==> src/rtl/icache_pkg.sv <==
// -----------------------------------------------------------------------------
// icache_pkg
//   Shared definitions for the instruction-cache refill sequencer:
//   - state_t      : refill FSM states (PF_* are only reached when the
//                    ICACHE_PREFETCH_EN macro is defined)
//   - LINE_BYTES   : bytes per cache line
//   - OFFSET_BITS  : byte-offset bits inside a line
//   - line_align() : clears the line-offset bits of a byte address
// -----------------------------------------------------------------------------
package icache_pkg;

  localparam int LINE_BYTES  = 16;
  localparam int OFFSET_BITS = $clog2(LINE_BYTES);

  typedef enum logic [2:0] {
    IDLE    = 3'd0,
    REQ     = 3'd1,
    FILL    = 3'd2,
    RECHECK = 3'd3,
    PF_REQ  = 3'd4,
    PF_FILL = 3'd5
  } state_t;

  // Operates on a wide container so callers of any address width up to 64
  // bits can cast in and out.
  function automatic logic [63:0] line_align(input logic [63:0] addr);
    return {addr[63:OFFSET_BITS], {OFFSET_BITS{1'b0}}};
  endfunction

endpackage

==> src/rtl/icache_refill_ctrl_sat_counter.sv <==
// -----------------------------------------------------------------------------
// sat_counter
//   Up-counter that sticks at all-ones instead of wrapping.
// Ports
//   clk    in   rising-edge clock
//   resetn in   asynchronous active-low reset (count -> 0)
//   inc    in   add one this cycle (ignored once saturated)
//   count  out  current count, CNT_W bits
// -----------------------------------------------------------------------------
module sat_counter
  import icache_pkg::*;
#(
  parameter int CNT_W = 16
) (
  input  logic             clk,
  input  logic             resetn,
  input  logic             inc,
  output logic [CNT_W-1:0] count
);

  logic [CNT_W-1:0] count_reg;

  always_ff @(posedge clk or negedge resetn) begin
    if (!resetn) begin
      count_reg <= '0;
    end else if (inc && (count_reg != {CNT_W{1'b1}})) begin
      count_reg <= count_reg + 1'b1;
    end
  end

  assign count = count_reg;

endmodule

==> src/rtl/icache_refill_ctrl.sv <==
// -----------------------------------------------------------------------------
// icache_refill_ctrl
//   Miss/refill sequencer for the instruction cache. Detects a fetch miss,
//   stalls the fetch stage, reads the whole line from instruction memory over
//   a req/ack handshake, writes it into the cache array, then gives the cache
//   tags one cycle to settle before the fetch is re-evaluated.
//
// Optional feature (macro ICACHE_PREFETCH_EN):
//   After each demand fill, one next-line prefetch is issued (PF_REQ/PF_FILL).
//   Fetch is only stalled during the prefetch if it misses itself; such a miss
//   waits for the prefetch fill and then goes through RECHECK. Prefetch fills
//   are not counted. Without the macro FILL always proceeds to RECHECK.
//
// Ports
//   clk         in   rising-edge clock
//   resetn      in   asynchronous active-low reset
//   fetch_valid in   fetch stage presents fetch_addr
//   fetch_addr  in   fetch byte address (ADDR_W)
//   cache_hit   in   same-cycle hit flag for fetch_addr
//   stall       out  hold the fetch stage
//   mem_req     out  line read request
//   mem_addr    out  line-aligned request address (ADDR_W)
//   mem_ack     in   mem_rdata valid this cycle
//   mem_rdata   in   returned line (LINE_W)
//   fill_we     out  one-cycle cache-array write strobe
//   fill_addr   out  line-aligned fill address (ADDR_W)
//   fill_data   out  line to write (LINE_W)
//   refill_cnt  out  completed demand refills, saturating (CNT_W)
// -----------------------------------------------------------------------------
module icache_refill_ctrl
  import icache_pkg::*;
#(
  parameter int ADDR_W = 32,
  parameter int LINE_W = 128,
  parameter int CNT_W  = 16
) (
  input  logic              clk,
  input  logic              resetn,
  input  logic              fetch_valid,
  input  logic [ADDR_W-1:0] fetch_addr,
  input  logic              cache_hit,
  output logic              stall,
  output logic              mem_req,
  output logic [ADDR_W-1:0] mem_addr,
  input  logic              mem_ack,
  input  logic [LINE_W-1:0] mem_rdata,
  output logic              fill_we,
  output logic [ADDR_W-1:0] fill_addr,
  output logic [LINE_W-1:0] fill_data,
  output logic [CNT_W-1:0]  refill_cnt
);

  state_t            state_reg;
  state_t            state_next;
  logic [ADDR_W-1:0] addr_reg;
  logic [LINE_W-1:0] line_reg;
  logic              miss;
  logic              demand_fill;

  assign miss = fetch_valid & ~cache_hit;

  // ---------------------------------------------------------------------------
  // State register
  // ---------------------------------------------------------------------------
  always_ff @(posedge clk or negedge resetn) begin
    if (!resetn) begin
      state_reg <= IDLE;
    end else begin
      state_reg <= state_next;
    end
  end

  // ---------------------------------------------------------------------------
  // Next-state logic
  // ---------------------------------------------------------------------------
  always_comb begin
    state_next = state_reg;
    case (state_reg)
      IDLE:    if (miss) state_next = REQ;
      REQ:     if (mem_ack) state_next = FILL;
`ifdef ICACHE_PREFETCH_EN
      FILL:    state_next = PF_REQ;
      PF_REQ:  if (mem_ack) state_next = PF_FILL;
      // A fetch that missed while the prefetch was in flight still needs the
      // tag-settle cycle; otherwise return straight to IDLE.
      PF_FILL: state_next = miss ? RECHECK : IDLE;
`else
      FILL:    state_next = RECHECK;
`endif
      RECHECK: state_next = IDLE;
      default: state_next = IDLE;
    endcase
  end

  // ---------------------------------------------------------------------------
  // Outputs
  // ---------------------------------------------------------------------------
  always_comb begin
    stall   = 1'b0;
    mem_req = 1'b0;
    fill_we = 1'b0;
    case (state_reg)
      IDLE:    stall = miss;
      REQ: begin
        stall   = 1'b1;
        mem_req = 1'b1;
      end
      FILL: begin
        stall   = 1'b1;
        fill_we = 1'b1;
      end
      RECHECK: stall = 1'b1;
`ifdef ICACHE_PREFETCH_EN
      // The prefetched line is speculative: only a real miss holds fetch.
      PF_REQ: begin
        stall   = miss;
        mem_req = 1'b1;
      end
      PF_FILL: begin
        stall   = miss;
        fill_we = 1'b1;
      end
`endif
      default: begin
        stall   = 1'b0;
        mem_req = 1'b0;
        fill_we = 1'b0;
      end
    endcase
  end

  // ---------------------------------------------------------------------------
  // Address and line latches. The request address is captured once at miss
  // detection, so a redirect of fetch_addr mid-refill cannot disturb it.
  // ---------------------------------------------------------------------------
  always_ff @(posedge clk or negedge resetn) begin
    if (!resetn) begin
      addr_reg <= '0;
    end else if ((state_reg == IDLE) && miss) begin
      addr_reg <= ADDR_W'(line_align(64'(fetch_addr)));
`ifdef ICACHE_PREFETCH_EN
    end else if (state_reg == FILL) begin
      // Next line; the add wraps naturally at the top of the address space.
      addr_reg <= addr_reg + ADDR_W'(LINE_BYTES);
`endif
    end
  end

  always_ff @(posedge clk or negedge resetn) begin
    if (!resetn) begin
      line_reg <= '0;
    end else if (mem_ack && ((state_reg == REQ)
`ifdef ICACHE_PREFETCH_EN
                          || (state_reg == PF_REQ)
`endif
                          )) begin
      line_reg <= mem_rdata;
    end
  end

  assign mem_addr  = addr_reg;
  assign fill_addr = addr_reg;
  assign fill_data = line_reg;

  // Only demand fills are counted.
  assign demand_fill = (state_reg == FILL);

  sat_counter #(
    .CNT_W (CNT_W)
  ) u_refill_cnt (
    .clk    (clk),
    .resetn (resetn),
    .inc    (demand_fill),
    .count  (refill_cnt)
  );

endmodule

==> config.mk <==
export PLATFORM = ihp-sg13g2
export DESIGN_NAME = icache_refill_ctrl
export DESIGN_NICKNAME = d
export VERILOG_FILES = /design/src/rtl/icache_pkg.sv /design/src/rtl/icache_refill_ctrl_sat_counter.sv /design/src/rtl/icache_refill_ctrl.sv
export SDC_FILE = /design/constraint.sdc
export NUM_CORES = 1
export LEC_CHECK = 0
export BUFFER_PORTS_ARGS = -buffer_cell sg13g2_buf_4
export CORE_ASPECT_RATIO = 0.8
export CORE_UTILIZATION = 35
export CTS_BUF_LIST = sg13g2_buf_4 sg13g2_buf_8
export CTS_CLUSTER_DIAMETER = 50
export DETAILED_ROUTE_END_ITERATION = 16
export PLACE_DENSITY = 0.66
export REMOVE_ABC_BUFFERS = 1
export SYNTH_ARGS = -nofsm -noshare
export SYNTH_HDL_FRONTEND = slang
export SYNTH_SLANG_ARGS = --single-unit
==> constraint.sdc <==
create_clock -name clk -period 1.5 [get_ports clk]
set_input_delay 0.45 -clock clk [delete_from_list [all_inputs] [get_ports clk]]
set_output_delay 0.45 -clock clk [all_outputs]
set_load 0.05 [all_outputs]
==> ihp-sg13g2_excerpts/config.mk <==
# Excerpt of ihp-sg13g2/config.mk
# The design's config.mk overrides what is set with ?=.
export DONT_USE_CELLS += \
sg13g2_lgcp_1 \
sg13g2_sighold \
sg13g2_slgcp_1 \
sg13g2_dfrbp_2
export IO_PLACER_V ?= Metal2
export IO_PLACER_H ?= Metal3
export CORE_MARGIN ?= 17.5
export PLACE_DENSITY ?= 0.65
export MIN_ROUTING_LAYER    ?= Metal2
export MAX_ROUTING_LAYER    ?= Metal5
==> ihp-sg13g2_excerpts/tech.lef <==
# Excerpt of ihp-sg13g2/lef/sg13g2_tech.lef
LAYER Metal1
  TYPE ROUTING ;
  DIRECTION HORIZONTAL ;
  PITCH 0.42 ;
  WIDTH 0.16 ;
END Metal1
LAYER Metal2
  TYPE ROUTING ;
  DIRECTION VERTICAL ;
  PITCH 0.48 ;
  WIDTH 0.20 ;
END Metal2
LAYER Metal3
  TYPE ROUTING ;
  DIRECTION HORIZONTAL ;
  PITCH 0.42 ;
  WIDTH 0.20 ;
END Metal3
LAYER Metal4
  TYPE ROUTING ;
  DIRECTION VERTICAL ;
  PITCH 0.48 ;
  WIDTH 0.20 ;
END Metal4
LAYER Metal5
  TYPE ROUTING ;
  DIRECTION HORIZONTAL ;
  PITCH 0.42 ;
  WIDTH 0.20 ;
END Metal5
# Excerpt of ihp-sg13g2/lef/sg13g2_stdcell.lef
SITE CoreSite
  CLASS CORE ;
  SIZE 0.48 BY 3.78 ;
END CoreSite
==> ihp-sg13g2_excerpts/setRC.tcl <==
# Excerpt of ihp-sg13g2/setRC.tcl
# kohm/um and pF/um, for estimates until the routed wires are extracted.
set_layer_rc -layer Metal2 -resistance 2.53519E-03 -capacitance 1.69121E-04
set_layer_rc -layer Metal3 -resistance 1.54329E-03 -capacitance 1.82832E-04
set_layer_rc -layer Metal4 -resistance 6.31424E-04 -capacitance 1.66454E-04
set_layer_rc -layer Metal5 -resistance 6.84051E-04 -capacitance 8.57431E-05
set_wire_rc -signal -resistance 2.07259E-03 -capacitance 1.73072E-04
set_wire_rc -clock -resistance 2.48603E-03 -capacitance 1.44812E-04
==> ihp-sg13g2_excerpts/cells.lib <==
/* Parts of the Liberty data used for synthesis and timing (excerpt, values as in the source).
   Cells: for some kinds of gate, the type with the most total area after synthesis of run 1. Some
   cells of the worst setup path after synthesis of run 1 are included. Some of that path's arcs
   have their delay table, in full. Other cells, attributes and tables are omitted. */
/* ihp-sg13g2/lib/sg13g2_stdcell_typ_1p20V_25C.lib */
library (sg13g2_stdcell_typ_1p20V_25C) {
  delay_model : table_lookup;
  capacitive_load_unit (1,pf);
  leakage_power_unit : "1pW";
  time_unit : "1ns";
  voltage_unit : "1V";
  nom_temperature : 25;
  nom_voltage : 1.2;
  operating_conditions (sg13g2_stdcell_typ_1p20V_25C) {
    process : 1;
    temperature : 25;
    voltage : 1.2;
  }
  lu_table_template (TIMING_DELAY_7x7ds1) {
    variable_1 : input_net_transition;
    variable_2 : total_output_net_capacitance;
  }
  cell (sg13g2_buf_1) {
    area : 7.2576;
    cell_leakage_power : 110.317;
    pin (X) {
      direction : "output";
      function : "A";
    }
    pin (A) {
      direction : "input";
      capacitance : 0.00226339;
    }
  }
  cell (sg13g2_dfrbpq_1) {
    area : 48.9888;
    cell_leakage_power : 510.516;
    pin (Q) {
      direction : "output";
      function : "IQ";
    }
    pin (CLK) {
      direction : "input";
      capacitance : 0.00276968;
    }
    pin (D) {
      direction : "input";
      capacitance : 0.00141962;
    }
    pin (RESET_B) {
      direction : "input";
      capacitance : 0.00508666;
    }
    ff (IQ,IQN) {
      clear : "RESET_B'";
      clocked_on : "CLK";
      next_state : "D";
    }
  }
  cell (sg13g2_inv_1) {
    area : 5.4432;
    pin (Y) {
      direction : "output";
      function : "!(A)";
      timing () {
        related_pin : "A";
        timing_sense : negative_unate;
        timing_type : combinational;
        cell_fall (TIMING_DELAY_7x7ds1) {
          index_1 ("0.0186, 0.0966, 0.174, 0.3294, 0.6408, 1.263, 2.5074");
          index_2 ("0.001, 0.0234, 0.039, 0.0648, 0.108, 0.18, 0.3");
          values ( \
            "0.0198838, 0.0721482, 0.106608, 0.163526, 0.258838, 0.417664, 0.68239", \
            "0.0396842, 0.11785, 0.155482, 0.21366, 0.309006, 0.467732, 0.732414", \
            "0.0504068, 0.151895, 0.196172, 0.259858, 0.357974, 0.517016, 0.781368", \
            "0.0639681, 0.20284, 0.259958, 0.33725, 0.447722, 0.613551, 0.87889", \
            "0.0825663, 0.278092, 0.355484, 0.457674, 0.59548, 0.788178, 1.07181", \
            "0.10692, 0.382434, 0.493138, 0.633677, 0.820791, 1.06594, 1.40599", \
            "0.138582, 0.518518, 0.678865, 0.883179, 1.1421, 1.4823, 1.92415" \
          );
        }
      }
    }
    pin (A) {
      direction : "input";
      capacitance : 0.00286745;
    }
  }
  cell (sg13g2_mux2_1) {
    area : 18.144;
    cell_leakage_power : 246.339;
    pin (X) {
      direction : "output";
      function : "(!S*A0)+(S*A1)";
    }
    pin (A0) {
      direction : "input";
      capacitance : 0.00278055;
    }
    pin (A1) {
      direction : "input";
      capacitance : 0.00288461;
    }
    pin (S) {
      direction : "input";
      capacitance : 0.00505031;
    }
  }
  cell (sg13g2_o21ai_1) {
    area : 9.072;
    pin (Y) {
      direction : "output";
      function : "!((A1+A2)*B1)";
      timing () {
        related_pin : "A1";
        timing_sense : negative_unate;
        timing_type : combinational;
        cell_rise (TIMING_DELAY_7x7ds1) {
          index_1 ("0.0186, 0.0966, 0.174, 0.3294, 0.6408, 1.263, 2.5074");
          index_2 ("0.001, 0.0234, 0.039, 0.0648, 0.108, 0.18, 0.3");
          values ( \
            "0.0668415, 0.223627, 0.330984, 0.508018, 0.804765, 1.29807, 2.12143", \
            "0.0953483, 0.256032, 0.363672, 0.540956, 0.837477, 1.33134, 2.15476", \
            "0.113884, 0.283765, 0.391799, 0.569293, 0.86581, 1.36012, 2.18272", \
            "0.14018, 0.334521, 0.447091, 0.626565, 0.923634, 1.41808, 2.24234", \
            "0.177062, 0.419033, 0.545726, 0.737104, 1.04045, 1.5361, 2.35958", \
            "0.230108, 0.545586, 0.69841, 0.92049, 1.25197, 1.76604, 2.59242", \
            "0.311662, 0.729801, 0.929623, 1.20332, 1.59581, 2.17108, 3.04503" \
          );
        }
      }
    }
    pin (A1) {
      direction : "input";
      capacitance : 0.00337155;
    }
    pin (A2) {
      direction : "input";
      capacitance : 0.0033406;
    }
    pin (B1) {
      direction : "input";
      capacitance : 0.00320963;
    }
  }
}
# Word level (Yosys, flattened, before mapping)

Index checks and enable logic that the tools add are counted.

Bits in registers: 175
Input bits: 165
Logic and storage cells: 25

$add $sub $neg: 1
Eq/ne operators: 6
Mux-type cells: 6
Bitwise gates (word level): 2
Reduce and logical (&&, ||, !) cells: 6

Operators by type and width:

| kind                  | count |
|---|---|
| $add 16x1->16 const B | 1 |
| $ne 16x16->1 const B  | 1 |
| $pmux 3 s3            | 1 |
| $eq 3x2->1 const B    | 2 |
| $mux 3                | 2 |
| $ne 2x2->1 const B    | 2 |
| $eq 3x1->1 const B    | 1 |
| $logic_and 1x1->1     | 3 |
| $logic_not 3->1       | 1 |
| $reduce_or 3->1       | 1 |
| $mux 1                | 2 |
| $pmux 1 s2            | 1 |
| $reduce_and 2->1      | 1 |
| $and 1x1->1           | 1 |
| $not 1->1             | 1 |

# Logic depth before layout (Yosys ltp)

Gate-level depths: netlist of run 1.

Word-level depth: 4
Mapped depth: 6
Mapped depth without buffers: 4

# Hierarchy

Synthesis of run 1 repeated with hierarchy kept, for this count alone.

Cell total of the unflattened synthesis: 446
Area total of the unflattened synthesis: 12858.6 µm²

By module, submodules not included:

| module             | times used | cells an instance | area an instance (µm²) | sequential area each (µm²) |
|---|---|---|---|---|
| icache_refill_ctrl | 1          | 378               | 11537.8                | 7740.2 |
| sat_counter        | 1          | 68                | 1320.8                 | 783.8 |

# Worst setup path before layout of run 1

Ideal clock, no wire load.

Path kind: input to output
Start point: in fetch_valid
End point: out stall
Data arrival time: 0.892 ns
Path slack: 0.158 ns
Stages: 2
Buffers on the path: 0
Path through: inv_1 o21ai_1

Cells in the longest elaborated chain, start to end: 2

RTL lines:

| item               | line                      | RTL |
|---|---|---|
| start: declaration | icache_refill_ctrl.sv:39  | `input logic fetch_valid,` |
| $and 1x1->1        | icache_refill_ctrl.sv:60  | `assign miss = fetch_valid & ~cache_hit;` |
| $pmux 1 s2         | icache_refill_ctrl.sv:102 | `case (state_reg)` |
| end: declaration   | icache_refill_ctrl.sv:42  | `output logic stall,` |

Every way passes these cells.

# Final worst setup path of run 1

Start point: reg state_reg[1]
End point: out fill_we

Cells in the longest elaborated chain, start to end: 2

RTL lines:

| item                     | line                      | RTL |
|---|---|---|
| start: declaration       | icache_refill_ctrl.sv:53  | `state_t state_reg;` |
| start signal: assignment | icache_refill_ctrl.sv:69  | `state_reg <= state_next;` |
| $eq 3x2->1               | icache_refill_ctrl.sv:102 |  |
| $mux 1                   | icache_refill_ctrl.sv:102 |  |
| end: declaration         | icache_refill_ctrl.sv:47  | `output logic fill_we,` |

Every way passes these cells.

# Use of the excerpt's cells after synthesis of run 1

Cells by type:

| library cell     | count | total area (µm²) |
|---|---|---|
| dfrbpq_1         | 174   | 8524.1 |
| mux2_1           | 161   | 2921.2 |
| buf_1            | 43    | 312.1 |
| o21ai_1          | 6     | 54.4 |
| inv_1            | 5     | 27.2 |
| other types (20) | 66    | 665.8 |
| all cells        | 455   | 12504.8 |

# Worst setup path after synthesis of run 1, arc by arc

Ideal clock, no wire load.

Path kind: input to output
Input arrival: 0.4500 ns

Arcs:

| library cell | pins    | edge in and out | input transition (ns) | output load (pF) | cell delay (ns) | output arrival (ns) |
|---|---|---|---|---|---|---|
| inv_1        | A -> Y  | rise -> fall    | 0.0000                | 0.0033           | 0.0198          | 0.4698 |
| o21ai_1      | A1 -> Y | fall -> rise    | 0.0135                | 0.0525           | 0.4218          | 0.8916 |

Data arrival time: 0.8916 ns
Data required time: 1.0500 ns
Path slack: 0.1584 ns

==> results of run 1 <==
==> cells in the final DEF (no fill, tap or decap), drive strengths merged, types with 5 or more instances in the layout <==
| master | synthesis | layout |
|---|---|---|
| buf | 56 | 474 |
| dfrbpq | 174 | 174 |
| mux2 | 162 | 162 |
| inv | 5 | 19 |
| nand2 | 8 | 8 |
| tielo | 1 | 8 |
| o21ai | 6 | 6 |
| nand3 | 6 | 6 |
| a21oi | 5 | 5 |
==> layer usage <==
metal	share of wire	track usage
Metal5	0	0
Metal3	0.45	0.136
Metal2	0.54	0.199
Metal4	0.0068	0
==> metrics by stage <==
step,hold WS (ns),TNS (ns),worst slack (ns)
2_1_floorplan,0.338,-335.75,-2.54
6_report,0.309,0,0.199
4_1_cts,0.313,0,0.163
3_3_place_gp,0.287,0,0.197
3_5_place_dp,0.302,0,0.193
5_1_grt,0.297,0,0.101
==> final timing paths <==
path	startpoint	to	slack (ns)	cells past startpoint
worst max-delay path	state_reg[1]$_DFFE_PN0P_	fill_we	0.20	2
worst min-delay path	u_refill_cnt.count[10]$_DFFE_PN0P_	u_refill_cnt.count[10]$_DFFE_PN0P_	0.31	1
worst max register to register	u_refill_cnt.count[2]$_DFFE_PN0P_	u_refill_cnt.count[13]$_DFFE_PN0P_	0.27	4
worst min register to register	u_refill_cnt.count[10]$_DFFE_PN0P_	u_refill_cnt.count[10]$_DFFE_PN0P_	0.31	1
max in group asynchronous	resetn	fill_data[71]$_DFFE_PN0P_	0.63	3
min in group asynchronous	resetn	fill_data[22]$_DFFE_PN0P_	0.38	1
==> power by group through the flow <==
stage          registers, mW  clock network, mW  logic [mW]
2_1_floorplan           14.1                  0        2.44
3_3_place_gp            10.3                  0        10.0
3_5_place_dp            10.3                  0        10.1
4_1_cts                 10.3               3.83        10.1
5_1_grt                 10.5               4.03        10.4
6_report                10.3               3.77        9.99
==> layout make-up <==
cell class / count / area (um^2) / area share
Multi-Input combinational cell: 219 / 3520 / 0.184
Sequential cell: 174 / 8520 / 0.445
Timing Repair Buffer: 425 / 5800 / 0.303
Tie cell: 8 / 58.1 / 0.00303
Inverter: 5 / 27.2 / 0.00142
Clock buffer: 49 / 1160 / 0.0603
Clock inverter: 14 / 76.2 / 0.00398
==> logic make-up (layout without fill, tap and decap cells) <==
kind of cell / Yosys count / count (layout)
DFF: 174 / 174
muxes: 162 / 162
buffers and inverters: 61 / 493
and+or+nand+nor: 40 / 40
AOI/OAI and AO/OA: 12 / 12
xor gates and xnor gates: 5 / 5
other: 1 / 8
==> results_tabular.tex, run 1 <==
\begin{tabular}{lr}
\hline
Metric & Value \\
\hline
\multicolumn{2}{l}{\textbf{Place}} \\
Placement Cell Area & 17900 um\^{}2 \\
Number of port buffers & 363 \\
Placed cell count & 831 \\
Global placer's final weighted congestion & 0.621 \\
DP HPWL & 26400 um \\
\multicolumn{2}{l}{\textbf{Power}} \\
Share of total power in combinational logic & 0.416 \\
Net switching power & 8.16 mW \\
Proportion of total power due to net switching & 0.340 \\
Clock network fraction of total power & 0.157 \\
Power density relative to cell area & 1250 nW/um\^{}2 \\
Maximum vdd ir drop & 17.0 mV \\
Internal Pwr Total & 15.9 mW \\
LEAKAGE & 1190 nW \\
Portion of total power attributed to sequential cells & 0.427 \\
Overall power consumption & 24.0 mW \\
\multicolumn{2}{l}{\textbf{Flow run}} \\
Reported max-cap violation count & 0 \\
\multicolumn{2}{l}{\textbf{Yosys}} \\
Share of the synthesized area in the top cell type & 0.682 \\
Synth cell count leaders & sg13g2\_dfrbpq\_1 (174), sg13g2\_mux2\_1 (161), sg13g2\_buf\_1 (43), sg13g2\_buf\_2 (13), sg13g2\_nand2\_1 (8) \\
Instance count of the mapped netlist & 455 \\
Largest family of logic cells by synthesized area & multiplexers \\
Largest cells by area after synthesis & sg13g2\_dfrbpq\_1 (68\%), sg13g2\_mux2\_1 (23\%), sg13g2\_buf\_1 (2.5\%) \\
Proportion of synthesized area in mux cells & 0.235 \\
Flop and latch count out of synthesis & 174 \\
Netlist area before placement & 12500 um\^{}2 \\
Warnings, synthesis & 1 \\
Xor and xnor fraction of the mapped netlist area & 0.00580 \\
Proportion of synthesized chip area in sequential cells & 0.682 \\
Most used flip-flop cell after synthesis & sg13g2\_dfrbpq\_1 \\
Most common cell in the synthesized netlist & sg13g2\_dfrbpq\_1 \\
Area leader, netlist & sg13g2\_dfrbpq\_1 \\
Post-synthesis share of cell area spent on and, or, nand and nor gates & 0.0313 \\
Post-synthesis compound-gate area fraction & 0.00885 \\
Number of different library cells in the post-synthesis netlist & 25 \\
Post-synthesis area per instance & 27.5 um\^{}2 \\
\multicolumn{2}{l}{\textbf{Finish}} \\
Post-route cell area & 19200 um\^{}2 \\
Non-filler instance count after layout & 894 \\
NumNets Final & 1047 \\
Fill cell count & 1762 \\
Core Util, Final & 0.546 \\
Max FFs per register & 128 \\
Number of diodes & 0 \\
Fraction of layout instances using a drive strength above 1 & 0.485 \\
Layout-stage area growth over the synthesis result & 53.2\% \\
\multicolumn{2}{l}{\textbf{Floorplan}} \\
Area inside the core boundary & 35000 um\^{}2 \\
Starting utilization of the core area & 0.357 \\
Die Area & 50300 um\^{}2 \\
Width of the chip & 246 um \\
Number of tap cells added at floorplan & 0 \\
Rows & 44 \\
I/O pins & 376 \\
Die outline height & 204 um \\
\multicolumn{2}{l}{\textbf{STA}} \\
Setup repair after global routing missed its margin & false \\
Max Freq & 769 MHz \\
Setup skew after layout & 0.00560 ns \\
Number of failing hold endpoints at the final stage & 0 \\
Fraction of the cycle the final worst path needs & 0.867 \\
Worst slew pin tran & 0.334 ns \\
Pins over their fanout limit & 1 \\
Post-layout min period & 1.30 ns \\
Max-slew violations & 0 \\
Final setup vio count & 0 \\
Max\_slew headroom & 0.867 \\
\multicolumn{2}{l}{\textbf{Clock tree}} \\
Sinks on the clock net & 174 \\
Latest clock arrival within the worst-skew pair & 0.30 ns \\
Post-CTS setup buffer count & 0 \\
Number of cells upsized or downsized after cts & 0 \\
Clock tree from TritonCTS & done \\
CTS Root Buffer Type & sg13g2\_buf\_8 \\
Post-CTS Hold Buffers & 0 \\
TritonCTS Buffers & 49 \\
CTS max path bufs & 3 \\
Count of H-tree levels built during CTS & 5 \\
Clock slew at reported path FFs & 0.03 ns \\
\multicolumn{2}{l}{\textbf{GRT}} \\
Global-route wire length before repair & 46000 um \\
Overall routing resource usage & 0.0820 \\
Number of antenna violations at the first check in global routing & 0 \\
Overflow left after global routing & 0 \\
Pin count of the biggest net entering global routing & 17 \\
Via count of the first global-routing pass & 5659 \\
\multicolumn{2}{l}{\textbf{Detailed routing}} \\
DRC Markers & 0 \\
Iteration-0 DRC Markers & 206 \\
Post-Route WL & 31600 um \\
Post-detailed-route via-to-cell ratio & 5.40 \\
Metal3 routed WL & 14300 um \\
Number of nets with antenna violations after detailed routing & 0 \\
Routed len/inst & 35.3 um \\
First-pass iteration count of the detailed router & 4 \\
Via Count & 4832 \\
Post-route Metal2 wirelength & 17000 um \\
Metal4 routed wirelength & 214 um \\
\multicolumn{2}{l}{\textbf{Status}} \\
Status & complete, but fails checks \\
Violated checks & max-fanout violations \\
\multicolumn{2}{l}{\textbf{Critical path}} \\
Max incr delay on CP & 0.22 ns \\
Kind of launch point of the worst setup path & register \\
Sequence of cells on the critical path & nor2b\_1, buf\_4 \\
Family of cells with the greatest summed delay on the critical path & flip-flops \\
Max FO, Critical Path & 5 \\
Critical path's slowest cell & sg13g2\_dfrbpq\_1 \\
Bufs and invs on worst path & 1 \\
Endpoint required time on the critical path & 1.05 ns \\
Worst path arrival time & 0.85 ns \\
Critical setup path kind & register to output port \\
Worst Setup End Kind & output port \\
\multicolumn{2}{l}{\textbf{Worst hold path}} \\
Class of the tightest hold or removal check & register to register \\
\hline
\end{tabular}
(Power assumes the default switching activity.)
==> inputs of run 2 (changes only) <==
--- a/config.mk
+++ b/config.mk
@@ -11,7 +11,6 @@
 export CTS_BUF_LIST = sg13g2_buf_4 sg13g2_buf_8
 export CTS_CLUSTER_DIAMETER = 50
 export DETAILED_ROUTE_END_ITERATION = 16
-export PLACE_DENSITY = 0.66
 export REMOVE_ABC_BUFFERS = 1
 export SYNTH_ARGS = -nofsm -noshare
 export SYNTH_HDL_FRONTEND = slang
==> constraint.sdc (replaced) <==
create_clock -name clk -period 1.5 [get_ports clk]
set_input_delay 0.15 -clock clk [delete_from_list [all_inputs] [get_ports clk]]
set_output_delay 0.15 -clock clk [all_outputs]
set_load 0.05 [all_outputs]
==> results_tabular.tex, run 2 (synthesized netlist as in run 1, its figures left out) <==
\begin{tabular}{lr}
\hline
Metric & Value \\
\hline
\multicolumn{2}{l}{\textbf{Detailed routing}} \\
Post-detailed-route via-to-cell ratio & 5.44 \\
Metal4 routed wirelength & 60 um \\
Post-route Metal2 wirelength & 17500 um \\
Routed len/inst & 35.0 um \\
Post-Route WL & 31400 um \\
Via Count & 4875 \\
Metal3 routed WL & 13800 um \\
Iteration-0 DRC Markers & 178 \\
Number of nets with antenna violations after detailed routing & 0 \\
First-pass iteration count of the detailed router & 4 \\
DRC Markers & 0 \\
\multicolumn{2}{l}{\textbf{Critical path}} \\
Worst path arrival time & 1.45 ns \\
Critical setup path kind & register to register \\
Max FO, Critical Path & 8 \\
R2R setup slack & 0.23 ns \\
Endpoint required time on the critical path & 1.68 ns \\
Worst Setup End Kind & register \\
Worst R2R Path Depth & 6 \\
Reg2reg end & fill\_data[109]\$\_DFFE\_PN0P\_ \\
R2R Path Start & state\_reg[0]\$\_DFFE\_PN0P\_ \\
Kind of launch point of the worst setup path & register \\
\multicolumn{2}{l}{\textbf{Clock tree}} \\
CTS max path bufs & 3 \\
Count of H-tree levels built during CTS & 5 \\
Post-CTS setup buffer count & 0 \\
Post-CTS Hold Buffers & 0 \\
TritonCTS Buffers & 49 \\
Clock slew at reported path FFs & 0.03 ns \\
Sinks on the clock net & 174 \\
CTS Root Buffer Type & sg13g2\_buf\_8 \\
Latest clock arrival within the worst-skew pair & 0.30 ns \\
Clock tree from TritonCTS & done \\
Number of cells upsized or downsized after cts & 0 \\
\multicolumn{2}{l}{\textbf{Floorplan}} \\
Starting utilization of the core area & 0.357 \\
I/O pins & 376 \\
Number of tap cells added at floorplan & 0 \\
Die outline height & 204 um \\
Rows & 44 \\
Die Area & 50300 um\^{}2 \\
Width of the chip & 246 um \\
Area inside the core boundary & 35000 um\^{}2 \\
\multicolumn{2}{l}{\textbf{Finish}} \\
Max FFs per register & 128 \\
Non-filler instance count after layout & 896 \\
Commonest non-fill, non-tap cell in the layout & sg13g2\_buf\_4 \\
Area of the multi-input gates & 3520 um\^{}2 \\
Layout-stage area growth over the synthesis result & 53.1\% \\
Core Util, Final & 0.546 \\
Area taken by flip-flops and latches & 8520 um\^{}2 \\
Number of diodes & 0 \\
Leading cell types in the layout, fill and taps excluded & sg13g2\_buf\_4 (369), sg13g2\_dfrbpq\_1 (174), sg13g2\_mux2\_1 (161), sg13g2\_buf\_1 (52), sg13g2\_buf\_8 (49) \\
Fraction of layout instances using a drive strength above 1 & 0.475 \\
NumNets Final & 1049 \\
Fill cell count & 1755 \\
\multicolumn{2}{l}{\textbf{GRT}} \\
Metal4 Usage GRT & 0 \\
Pin count of the biggest net entering global routing & 17 \\
Most Used Layer, Global Route & Metal2 \\
Overall routing resource usage & 0.0811 \\
Metal2 track utilization from global routing & 0.201 \\
Overflow left after global routing & 0 \\
Metal3 global-route usage & 0.131 \\
Number of antenna violations at the first check in global routing & 0 \\
Global-route wire length before repair & 45500 um \\
Via count of the first global-routing pass & 5562 \\
\multicolumn{2}{l}{\textbf{Flow run}} \\
Reported max-cap violation count & 0 \\
\multicolumn{2}{l}{\textbf{Status}} \\
Violated checks & max-fanout violations \\
Status & complete, but fails checks \\
\multicolumn{2}{l}{\textbf{Power}} \\
Overall power consumption & 24.0 mW \\
Power density relative to cell area & 1250 nW/um\^{}2 \\
LEAKAGE & 1190 nW \\
Maximum vdd ir drop & 17.0 mV \\
\multicolumn{2}{l}{\textbf{STA}} \\
Setup repair after global routing missed its margin & false \\
Final setup vio count & 0 \\
Setup skew after layout & 0.00261 ns \\
Worst slew pin tran & 0.354 ns \\
Max\_slew headroom & 0.859 \\
Setup TNS & 0 ns \\
Max-slew violations & 0 \\
Fraction of the cycle the final worst path needs & 0.849 \\
Max Freq & 785 MHz \\
Pins over their fanout limit & 1 \\
Number of failing hold endpoints at the final stage & 0 \\
Post-layout min period & 1.27 ns \\
\multicolumn{2}{l}{\textbf{Worst hold path}} \\
Class of the tightest hold or removal check & input port to register \\
Hold-critical path depth & 2 \\
Worst min-delay path endpoint & fill\_data[44]\$\_DFFE\_PN0P\_ \\
Worst Min Path Start & mem\_rdata[44] \\
\multicolumn{2}{l}{\textbf{Place}} \\
Number of port buffers & 363 \\
Placed cell count & 833 \\
DP HPWL & 26200 um \\
Global placer's final weighted congestion & 0.606 \\
\hline
\end{tabular}
-- run 2: changes by cell type in the layout (fill, tap and decap cells not counted), sizes merged --
cell / before / now
buf: 474 / 476
-- run 2: metrics by stage --
stage,area (um^2),hold slack (ns),setup WS (ns)
global placement,17900,0.286,0.249
floorplan,12100,0.247,-2.54
global route,19100,0.00600,0.121
finish,19100,0.0400,0.227
CTS,19100,0.0172,0.208
detailed placement,17900,0.295,0.216
-- run 2: final cells by class --
type | count | share of cell area
Sequential cell | 174 | 0.445
Timing Repair Buffer | 427 | 0.302
Multi-Input combinational cell | 219 | 0.184
Clock buffer | 49 | 0.0604
Clock inverter | 14 | 0.00398
Tie cell | 8 | 0.00303
Inverter | 5 | 0.00142
-- run 2: worst max-delay path: stages, from the launching register on --
cell and delay [ns]:
sg13g2_dfrbpq_1 0.22, sg13g2_nor2b_1 0.15, sg13g2_nand2_1 0.14, sg13g2_buf_4 0.15, sg13g2_buf_1 0.12, sg13g2_buf_1 0.20
sg13g2_mux2_1 0.18
-- run 2: where the power goes --
group	switching, mW	internal, mW	total [mW]
Clock	1.35	2.42	3.77
Combinational	5.84	4.13	9.97
Sequential	0.946	9.29	10.2
Total	8.14	15.8	24.0
-- run 2: worst max-delay path by stage --
stage | start | slack (ns) | endpoint
5_1_grt | state_reg[0]$_DFFE_PN0P_ | 0.12 | fill_data[71]$_DFFE_PN0P_
6_report | state_reg[0]$_DFFE_PN0P_ | 0.23 | fill_data[109]$_DFFE_PN0P_
4_1_cts | state_reg[0]$_DFFE_PN0P_ | 0.21 | fill_data[51]$_DFFE_PN0P_
2_1_floorplan | state_reg[0]$_DFFE_PN0P_ | -2.54 | fill_data[0]$_DFFE_PN0P_
3_5_place_dp | state_reg[0]$_DFFE_PN0P_ | 0.22 | fill_data[106]$_DFFE_PN0P_
3_3_place_gp | state_reg[0]$_DFFE_PN0P_ | 0.25 | fill_data[71]$_DFFE_PN0P_
-- run 2: metal layers --
metal / up-vias / part of all wire
Metal1: 2570 / -
Metal5: - / 0
Metal4: 0 / 0.0019
Metal3: 17 / 0.44
Metal2: 2288 / 0.56
==> inputs of run 3 (changes only) <==
==> constraint.sdc (replaced) <==
create_clock -name clk -period 1.3 [get_ports clk]
set_input_delay 0.13 -clock clk [delete_from_list [all_inputs] [get_ports clk]]
set_output_delay 0.13 -clock clk [all_outputs]
set_load 0.05 [all_outputs]
==> results_tabular.tex, run 3 (synthesized netlist as in run 1, its figures left out) <==
\begin{tabular}{lr}
\hline
Metric & Value \\
\hline
\multicolumn{2}{l}{\textbf{Critical path}} \\
R2R Path Start & state\_reg[0]\$\_DFFE\_PN0P\_ \\
Max FO, Critical Path & 8 \\
Critical path's slowest cell & sg13g2\_dfrbpq\_1 \\
Critical setup path kind & register to register \\
Max incr delay on CP & 0.21 ns \\
Worst path arrival time & 1.37 ns \\
Bufs and invs on worst path & 3 \\
Worst Setup End Kind & register \\
Reg2reg end & fill\_data[71]\$\_DFFE\_PN0P\_ \\
Family of cells with the greatest summed delay on the critical path & buffers and inverters \\
Kind of launch point of the worst setup path & register \\
Cell mode on critical path & sg13g2\_buf\_4 \\
Worst R2R Path Depth & 6 \\
R2R setup slack & 0.10 ns \\
Sequence of cells on the critical path & nor2b\_1, nand2\_2, buf\_4, buf\_4, buf\_1, mux2\_1 \\
Endpoint required time on the critical path & 1.48 ns \\
\multicolumn{2}{l}{\textbf{Detailed routing}} \\
DRC Markers & 0 \\
Number of nets with antenna violations after detailed routing & 0 \\
Post-detailed-route via-to-cell ratio & 5.33 \\
Metal3 routed WL & 14000 um \\
First-pass iteration count of the detailed router & 4 \\
Post-Route WL & 33900 um \\
Post-route Metal2 wirelength & 19400 um \\
Via Count & 5373 \\
Metal4 routed wirelength & 448 um \\
Highest signal layer in the routed design & Metal4 \\
Routed len/inst & 33.6 um \\
Iteration-0 DRC Markers & 239 \\
\multicolumn{2}{l}{\textbf{Power}} \\
Power density relative to cell area & 1340 nW/um\^{}2 \\
Maximum vdd ir drop & 12.0 mV \\
LEAKAGE & 1120 nW \\
\multicolumn{2}{l}{\textbf{Worst hold path}} \\
Hold-critical path depth & 2 \\
Worst Min Path Start & mem\_rdata[117] \\
Class of the tightest hold or removal check & input port to register \\
Worst min-delay path endpoint & fill\_data[117]\$\_DFFE\_PN0P\_ \\
\multicolumn{2}{l}{\textbf{STA}} \\
Setup skew after layout & 0.00596 ns \\
Setup repair after global routing missed its margin & false \\
Pins over their fanout limit & 1 \\
Fraction of the cycle the final worst path needs & 0.919 \\
Max-slew violations & 0 \\
Max Freq & 837 MHz \\
Number of failing hold endpoints at the final stage & 0 \\
Max\_slew headroom & 0.891 \\
Final setup vio count & 0 \\
Worst slew pin tran & 0.272 ns \\
Worst hold margin & 0.0255 ns \\
Post-layout min period & 1.20 ns \\
\multicolumn{2}{l}{\textbf{GRT}} \\
Overflow left after global routing & 0 \\
Pin count of the biggest net entering global routing & 17 \\
Overall routing resource usage & 0.0826 \\
Via count of the first global-routing pass & 5634 \\
Number of antenna violations at the first check in global routing & 0 \\
Global-route wire length before repair & 46600 um \\
\multicolumn{2}{l}{\textbf{Status}} \\
Violated checks & max-fanout violations \\
Status & complete, but fails checks \\
\multicolumn{2}{l}{\textbf{Finish}} \\
Number of diodes & 0 \\
Max FFs per register & 128 \\
Non-filler instance count after layout & 1008 \\
NumNets Final & 1161 \\
Leading cell types in the layout, fill and taps excluded & sg13g2\_buf\_4 (371), sg13g2\_dfrbpq\_1 (174), sg13g2\_mux2\_1 (161), sg13g2\_dlygate4sd3\_1 (102), sg13g2\_buf\_8 (50) \\
Layout-stage area growth over the synthesis result & 67.4\% \\
Commonest non-fill, non-tap cell in the layout & sg13g2\_buf\_4 \\
Fraction of layout instances using a drive strength above 1 & 0.437 \\
Fill cell count & 1633 \\
\multicolumn{2}{l}{\textbf{Place}} \\
Placed cell count & 843 \\
DP HPWL & 26500 um \\
Number of port buffers & 363 \\
Global placer's final weighted congestion & 0.616 \\
\multicolumn{2}{l}{\textbf{Floorplan}} \\
Starting utilization of the core area & 0.357 \\
Number of tap cells added at floorplan & 0 \\
Die outline height & 204 um \\
Die Area & 50300 um\^{}2 \\
I/O pins & 376 \\
Rows & 44 \\
Area inside the core boundary & 35000 um\^{}2 \\
Width of the chip & 246 um \\
\multicolumn{2}{l}{\textbf{Clock tree}} \\
Latest clock arrival within the worst-skew pair & 0.30 ns \\
Post-CTS setup buffer count & 0 \\
Clock slew at reported path FFs & 0.03 ns \\
CTS Root Buffer Type & sg13g2\_buf\_8 \\
Clock tree from TritonCTS & done \\
TritonCTS Buffers & 49 \\
Sinks on the clock net & 174 \\
Count of H-tree levels built during CTS & 5 \\
CTS max path bufs & 3 \\
\multicolumn{2}{l}{\textbf{Flow run}} \\
Reported max-cap violation count & 0 \\
\hline
\end{tabular}
run 3: power breakdown:
part	total, mW	internal, mW	switching (mW)
logic	11.8	4.97	6.87
registers	11.8	10.7	1.09
clock network	4.35	2.79	1.56
total	28.0	18.5	9.53
run 3: worst max path at each step:
stage | from | end | slack, ns | cells past startpoint
after CTS | state_reg[0]$_DFFE_PN0P_ | fill_data[25]$_DFFE_PN0P_ | 0.009 | 7
after detailed placement | state_reg[0]$_DFFE_PN0P_ | fill_data[25]$_DFFE_PN0P_ | 0.03 | 7
after global placement | state_reg[0]$_DFFE_PN0P_ | fill_data[71]$_DFFE_PN0P_ | 0.08 | 6
final | state_reg[0]$_DFFE_PN0P_ | fill_data[71]$_DFFE_PN0P_ | 0.10 | 6
after floorplan | state_reg[0]$_DFFE_PN0P_ | fill_data[0]$_DFFE_PN0P_ | -2.74 | 3
after global routing | state_reg[0]$_DFFE_PN0P_ | fill_data[71]$_DFFE_PN0P_ | 0.003 | 6
run 3: through the flow:
stage	area, um^2	setup TNS (ns)	setup WS (ns)	power, mW	utilization
after floorplan	12100	-362.14	-2.74	18.9	-
after global placement	18000	0	0.0837	23.4	0.514
after detailed placement	18000	0	0.0279	23.5	0.515
after CTS	19400	0	0.00889	28.0	0.553
after global routing	20900	0	0.00319	28.9	0.597
final	20900	0	0.105	28.0	0.597
run 3: final cells by class:
type	instances	area, um^2	share of cell area
Multi-Input combinational cell	219	3520	0.168
Timing Repair Buffer	539	7580	0.362
Clock buffer	49	1160	0.0552
Clock inverter	14	76.2	0.00364
Tie cell	8	58.1	0.00277
Inverter	5	27.2	0.00130
Sequential cell	174	8520	0.407
run 3: routing by layer:
metal / GRT usage / vias up
Metal1: - / 2790
Metal2: 0.210 / 2526
Metal3: 0.130 / 57
Metal4: 0 / 0
Metal5: 0 / -
run 3: repair_timing:
action                                  CTS  global route
hold endpoints to repair                  7            95
resized for setup                         0             2
hold buffers                              7            95
endpoints found under the setup margin    0            31
